### config.mk
export PLATFORM = ihp-sg13g2
export DESIGN_NAME = ram_port_arbiter
export DESIGN_NICKNAME = d
export VERILOG_FILES = /design/src/rtl/ram_port_arbiter.sv
export SDC_FILE = /design/constraint.sdc
export NUM_CORES = 1
export LEC_CHECK = 0
export ABC_CLOCK_PERIOD_IN_PS = 2000
export BUFFER_PORTS_ARGS = -buffer_cell sg13g2_buf_2
export CORE_MARGIN = 24
export CORE_UTILIZATION = 48
export CTS_CLUSTER_DIAMETER = 50
export DETAILED_ROUTE_END_ITERATION = 16
export PLACE_DENSITY_LB_ADDON = 0.12
export SLEW_MARGIN = 15
export SYNTH_ARGS = -nofsm -noshare
export SYNTH_HDL_FRONTEND = slang
export SYNTH_SLANG_ARGS = --single-unit
export TNS_END_PERCENT = 50
### constraint.sdc
create_clock -name clk -period 2 [get_ports clk]
set_clock_uncertainty 0.05 [all_clocks]
set_input_delay 0.4 -clock clk [delete_from_list [all_inputs] [get_ports clk]]
set_output_delay 0.4 -clock clk [all_outputs]
set_load 0.02 [all_outputs]
### src/rtl/ram_port_arbiter.sv
// ram_port_arbiter: round-robin, burst-limited arbiter sharing one single-port RAM between two requesters
module ram_port_arbiter #(
    parameter int ADDR_W    = 6,
    parameter int DATA_W    = 8,
    parameter int MAX_BURST = 4
) (
    input  logic              clk,
    input  logic              rst,
    input  logic              req0,
    input  logic              we0,
    input  logic [ADDR_W-1:0] addr0,
    input  logic [DATA_W-1:0] wdata0,
    output logic              gnt0,
    output logic              rvalid0,
    output logic [DATA_W-1:0] rdata0,
    input  logic              req1,
    input  logic              we1,
    input  logic [ADDR_W-1:0] addr1,
    input  logic [DATA_W-1:0] wdata1,
    output logic              gnt1,
    output logic              rvalid1,
    output logic [DATA_W-1:0] rdata1,
    output logic [ADDR_W-1:0] ram_addr,
    output logic [DATA_W-1:0] ram_data_in,
    output logic              ram_write_en,
    input  logic [DATA_W-1:0] ram_data_out
);
    typedef enum logic [1:0] {IDLE, OWN0, OWN1} owner_t;
    localparam logic [3:0] LIM = 4'(MAX_BURST - 1);
    owner_t            owner_q, owner_d;
    logic [3:0]        burst_q, burst_d;
    logic              rr_last_q, rr_last_d;
    logic [ADDR_W-1:0] addr_q, addr_d;
    logic              rvalid0_q, rvalid0_d, rvalid1_q, rvalid1_d;
    logic              keep0, keep1;

    // grant selection, RAM drive, read return and next-state
    always_comb begin
        keep0        = owner_q == OWN0 && req0 && (burst_q < LIM || !req1);
        keep1        = owner_q == OWN1 && req1 && (burst_q < LIM || !req0);
        gnt0         = !rst && (owner_q == OWN0 ? keep0 :
                                owner_q == OWN1 ? (!keep1 && req0) :
                                (req0 && (!req1 || rr_last_q)));
        gnt1         = !rst && (owner_q == OWN1 ? keep1 :
                                owner_q == OWN0 ? (!keep0 && req1) :
                                (req1 && (!req0 || !rr_last_q)));
        ram_write_en = gnt0 ? we0 : gnt1 ? we1 : 1'b0;
        ram_addr     = rst ? '0 : gnt0 ? addr0 : gnt1 ? addr1 : addr_q;
        ram_data_in  = gnt0 ? wdata0 : gnt1 ? wdata1 : '0;
        addr_d       = ram_addr;
        owner_d      = gnt0 ? OWN0 : gnt1 ? OWN1 : IDLE;
        burst_d      = ((gnt0 && owner_q == OWN0) || (gnt1 && owner_q == OWN1)) ?
                       (burst_q >= LIM ? LIM : burst_q + 4'd1) : 4'd0;
        rr_last_d    = gnt0 ? 1'b0 : gnt1 ? 1'b1 : rr_last_q;
        rvalid0_d    = gnt0 && !we0;
        rvalid1_d    = gnt1 && !we1;
        rvalid0      = rvalid0_q && !rst;
        rvalid1      = rvalid1_q && !rst;
        rdata0       = rvalid0 ? ram_data_out : '0;
        rdata1       = rvalid1 ? ram_data_out : '0;
    end

    // state registers; reset leaves RAM contents untouched and favours port 0 first
    always_ff @(posedge clk) begin
        if (rst) begin
            owner_q   <= IDLE;
            burst_q   <= '0;
            rr_last_q <= 1'b1;
            addr_q    <= '0;
            rvalid0_q <= 1'b0;
            rvalid1_q <= 1'b0;
        end else begin
            owner_q   <= owner_d;
            burst_q   <= burst_d;
            rr_last_q <= rr_last_d;
            addr_q    <= addr_d;
            rvalid0_q <= rvalid0_d;
            rvalid1_q <= rvalid1_d;
        end
    end
endmodule

==> key figures <==
Status
  – Status: complete, no violations

Floorplanning
  – Initial Util: 0.505
  – Io pins: 77
  – Core Area: 3800 sq um
  – Die X: 111 um
  – FP Rows: 16
  – Die area: 12,400 sq um
  – Die Y: 111 um
  – # Taps: 0

Power
  – Clock Power Share: 0.163
  – Peak VDD IR: 2740 uV
  – P_int: 0.558 mW
  – Logic pwr share: 0.238
  – Sw frac: 0.229
  – Switching Power: 0.166 mW
  – Leakage: 85.3 nW
  – Share of power burned in registers: 0.599
  – Pwr dens: 263 nW/um^2

Clock tree
  – CTS Hold Bufs: 0
  – Num CTS Buffers: 5
  – Clk sink count: 15
  – H-tree depth: 2
  – Root Buffer: buf_2
  – CTS tree: done
  – Clock slew at reported path FFs: 0.05 ns
  – Max Root-Sink Buffers: 2
  – Worst-skew pair later-pin latency: 0.18 ns

Synthesis
  – Synth cell types: 29
  – Compound-Gate Fraction of Synth Area: 0.213
  – Mapped Cells: 129
  – Simple-Gate Fraction of Synth Area: 0.290
  – Synthesis-stage register bit count: 15
  – Syn avg cell area: 14.9 sq um
  – Cell accounting for the most synthesized area: dfrbpq_1
  – Xor and xnor area share after synthesis: 0
  – Synth area leaders: dfrbpq_1 38%, a221oi_1 11%, and2_1 9.4%
  – Yosys warnings: 1
  – Largest family of logic cells by synthesized area: simple AND/OR/NAND/NOR gates
  – Main flop type after synthesis: dfrbpq_1
  – Yosys top cell area share: 0.383
  – Mux share of post-synthesis cell area: 0
  – Synth Cell Area: 1920 sq um
  – Seq/Total Area, Yosys: 0.383

Timing
  – Total Neg Setup Slack: 0 ns
  – Worst-Margin Slew: 0.155 ns
  – Crit share post-route: 0.957
  – Hold_ws: 0.258 ns
  – RSZ-0062 raised after global routing: no
  – Final setup vio count: 0
  – Pins Over Slew Limit: 0
  – Final Hold Viols: 0
  – Max-fanout violation count: 0
  – Final Critical Period: 1.91 ns
  – Max Clk Rate: 522 MHz
  – Slew headroom: 0.938

Routing
  – DR WL/cell: 25.1 um
  – WL Metal4: 207 um
  – Number of DRC markers in iteration 0: 128
  – DRC viols: 0
  – Antenna viol nets, final: 0
  – DR vias: 1,254
  – Drt via density: 5.48
  – Wire length on Metal2: 3550 um
  – TritonRoute pass-1 iters: 4
  – DR WL Metal3: 2000 um
  – DRT Wirelength: 5760 um

Critical path
  – Max incr delay on CP: 0.25 ns
  – Delay-heaviest family, CP: simple AND/OR/NAND/NOR gates
  – Cell repeated most along the worst path: buf_2
  – Critical path's slowest cell: dfrbpq_1
  – Crit end category: primary output
  – Critical path buffers and inverters: 3
  – WP data required: 1.55 ns
  – CP startpoint kind: register
  – Crit path kind: register to primary output
  – CP Max Fanout: 8
  – Crit-path cells: nor2b_2 -> or3_1 -> and4_2 -> buf_4 -> buf_2 -> a22oi_1 -> nor2_1 -> buf_2
  – Data arrival, critical path: 1.46 ns

Placement
  – RD Place Congestion: 0.502
  – # port buffers: 76
  – Detailed placement HPWL: 4950 um

Cells and area
  – Post-layout util: 0.722
  – Nets: 272
  – Ant diodes: 0
  – Layout cell share with drive strength beyond 1: 0.419
  – P&R area growth vs syn: 43.0%

Global routing
  – First-pass GRT wire length: 8340 um
  – Pin count of the biggest net entering global routing: 9
  – Initial antenna violation count: 0
  – GRT Util Overall: 0.0628
  – Vias in the first global route: 1,214
  – Grt ovf: 0

Hold path
  – Worst min-delay path category: register to register

Flow run
  – Maxcap violations: 0
## metal layers
layer,GRT usage,up-vias,share of wire
Metal4,0,0,0.036
Metal3,0.0798,55,0.35
Metal1,-,652,-
Metal5,0,-,0
Metal2,0.185,547,0.62
## sequential cells by signal, indices dropped and copies added, names as in the netlist
register and count:
addr_q 6, burst_q 4, owner_q 2, rr_last_q 1, rvalid0_q 1, rvalid1_q 1
## layout make-up
class | count | area (sq um)
tie | 17 | 123
sequential | 15 | 737
clock buffer | 5 | 45.4
inverter | 9 | 49.0
timing repair buffer | 89 | 816
clock inverter | 1 | 5.44
multi-input combinational | 93 | 971
fill | 183 | 1060
## synth_stat cells (all sizes together) (2+ instances only)
master	n
buf	10
o21ai	2
a221oi	14
nand2b	7
inv	9
nand3b	2
nor2b	6
nand2	3
a21o	2
a22oi	9
a21oi	6
nand4	2
dfrbpq	15
nor3	2
nor2	13
and2	20
and4	2
## power by group through the flow
| stage | registers (mW) | logic, mW | clock network, mW |
|---|---|---|---|
| global placement | 0.438 | 0.161 | 0 |
| finish | 0.434 | 0.172 | 0.118 |
| global route | 0.434 | 0.188 | 0.134 |
| CTS | 0.433 | 0.168 | 0.122 |
| floorplan | 0.436 | 0.111 | 0 |
| detailed placement | 0.438 | 0.167 | 0 |
## cells by family after synthesis
group / after synthesis
other cells: 2
flops: 15
compound gates: 33
buf+inv: 19
simple gates: 60
## what timing repair did
action,CTS,global route
resized for setup,0,7
setup buffers,0,1
endpoints found under the setup margin,0,13
## path summary, 6_finish.rpt
kind	start	end	slack [ns]	cells past startpoint
max reg2reg	owner_q[1]$_SDFF_PP0_	rvalid1_q$_SDFF_PP0_	0.63	7
min reg2reg	burst_q[0]$_SDFF_PP0_	burst_q[0]$_SDFF_PP0_	0.26	1
max	owner_q[1]$_SDFF_PP0_	ram_data_in[5]	0.09	8
min	burst_q[0]$_SDFF_PP0_	burst_q[0]$_SDFF_PP0_	0.26	1
## stage by stage
step | power (mW) | instances | area, sq um | setup WS [ns]
floorplan | 0.547 | 144 | 2030 | 0.347
global placement | 0.599 | 222 | 2670 | 0.165
detailed placement | 0.606 | 222 | 2670 | 0.106
CTS | 0.723 | 228 | 2720 | 0.0445
global route | 0.757 | 229 | 2750 | 0.000930
finish | 0.724 | 229 | 2750 | 0.0852
## cells in the final DEF (no fill, tap or decap), types with 2 or more instances in the layout
cell / netlist / layout
buf_2: 3 / 86
a22oi_1: 9 / 9
tielo: 1 / 2
a21o_1: 2 / 2
nand3b_1: 2 / 2
a21oi_1: 4 / 4
a21oi_2: 2 / 2
nor2b_1: 4 / 4
dfrbpq_1: 15 / 14
inv_1: 9 / 10
nand2b_1: 7 / 7
nor3_1: 2 / 2
nand2_1: 3 / 3
nand4_1: 2 / 2
a221oi_1: 14 / 14
nor2b_2: 2 / 2
and2_1: 20 / 20
and4_2: 0 / 2
buf_1: 3 / 6
o21ai_1: 2 / 2
nor2_1: 12 / 12
tiehi: 1 / 15
(Power assumes the default switching activity.)
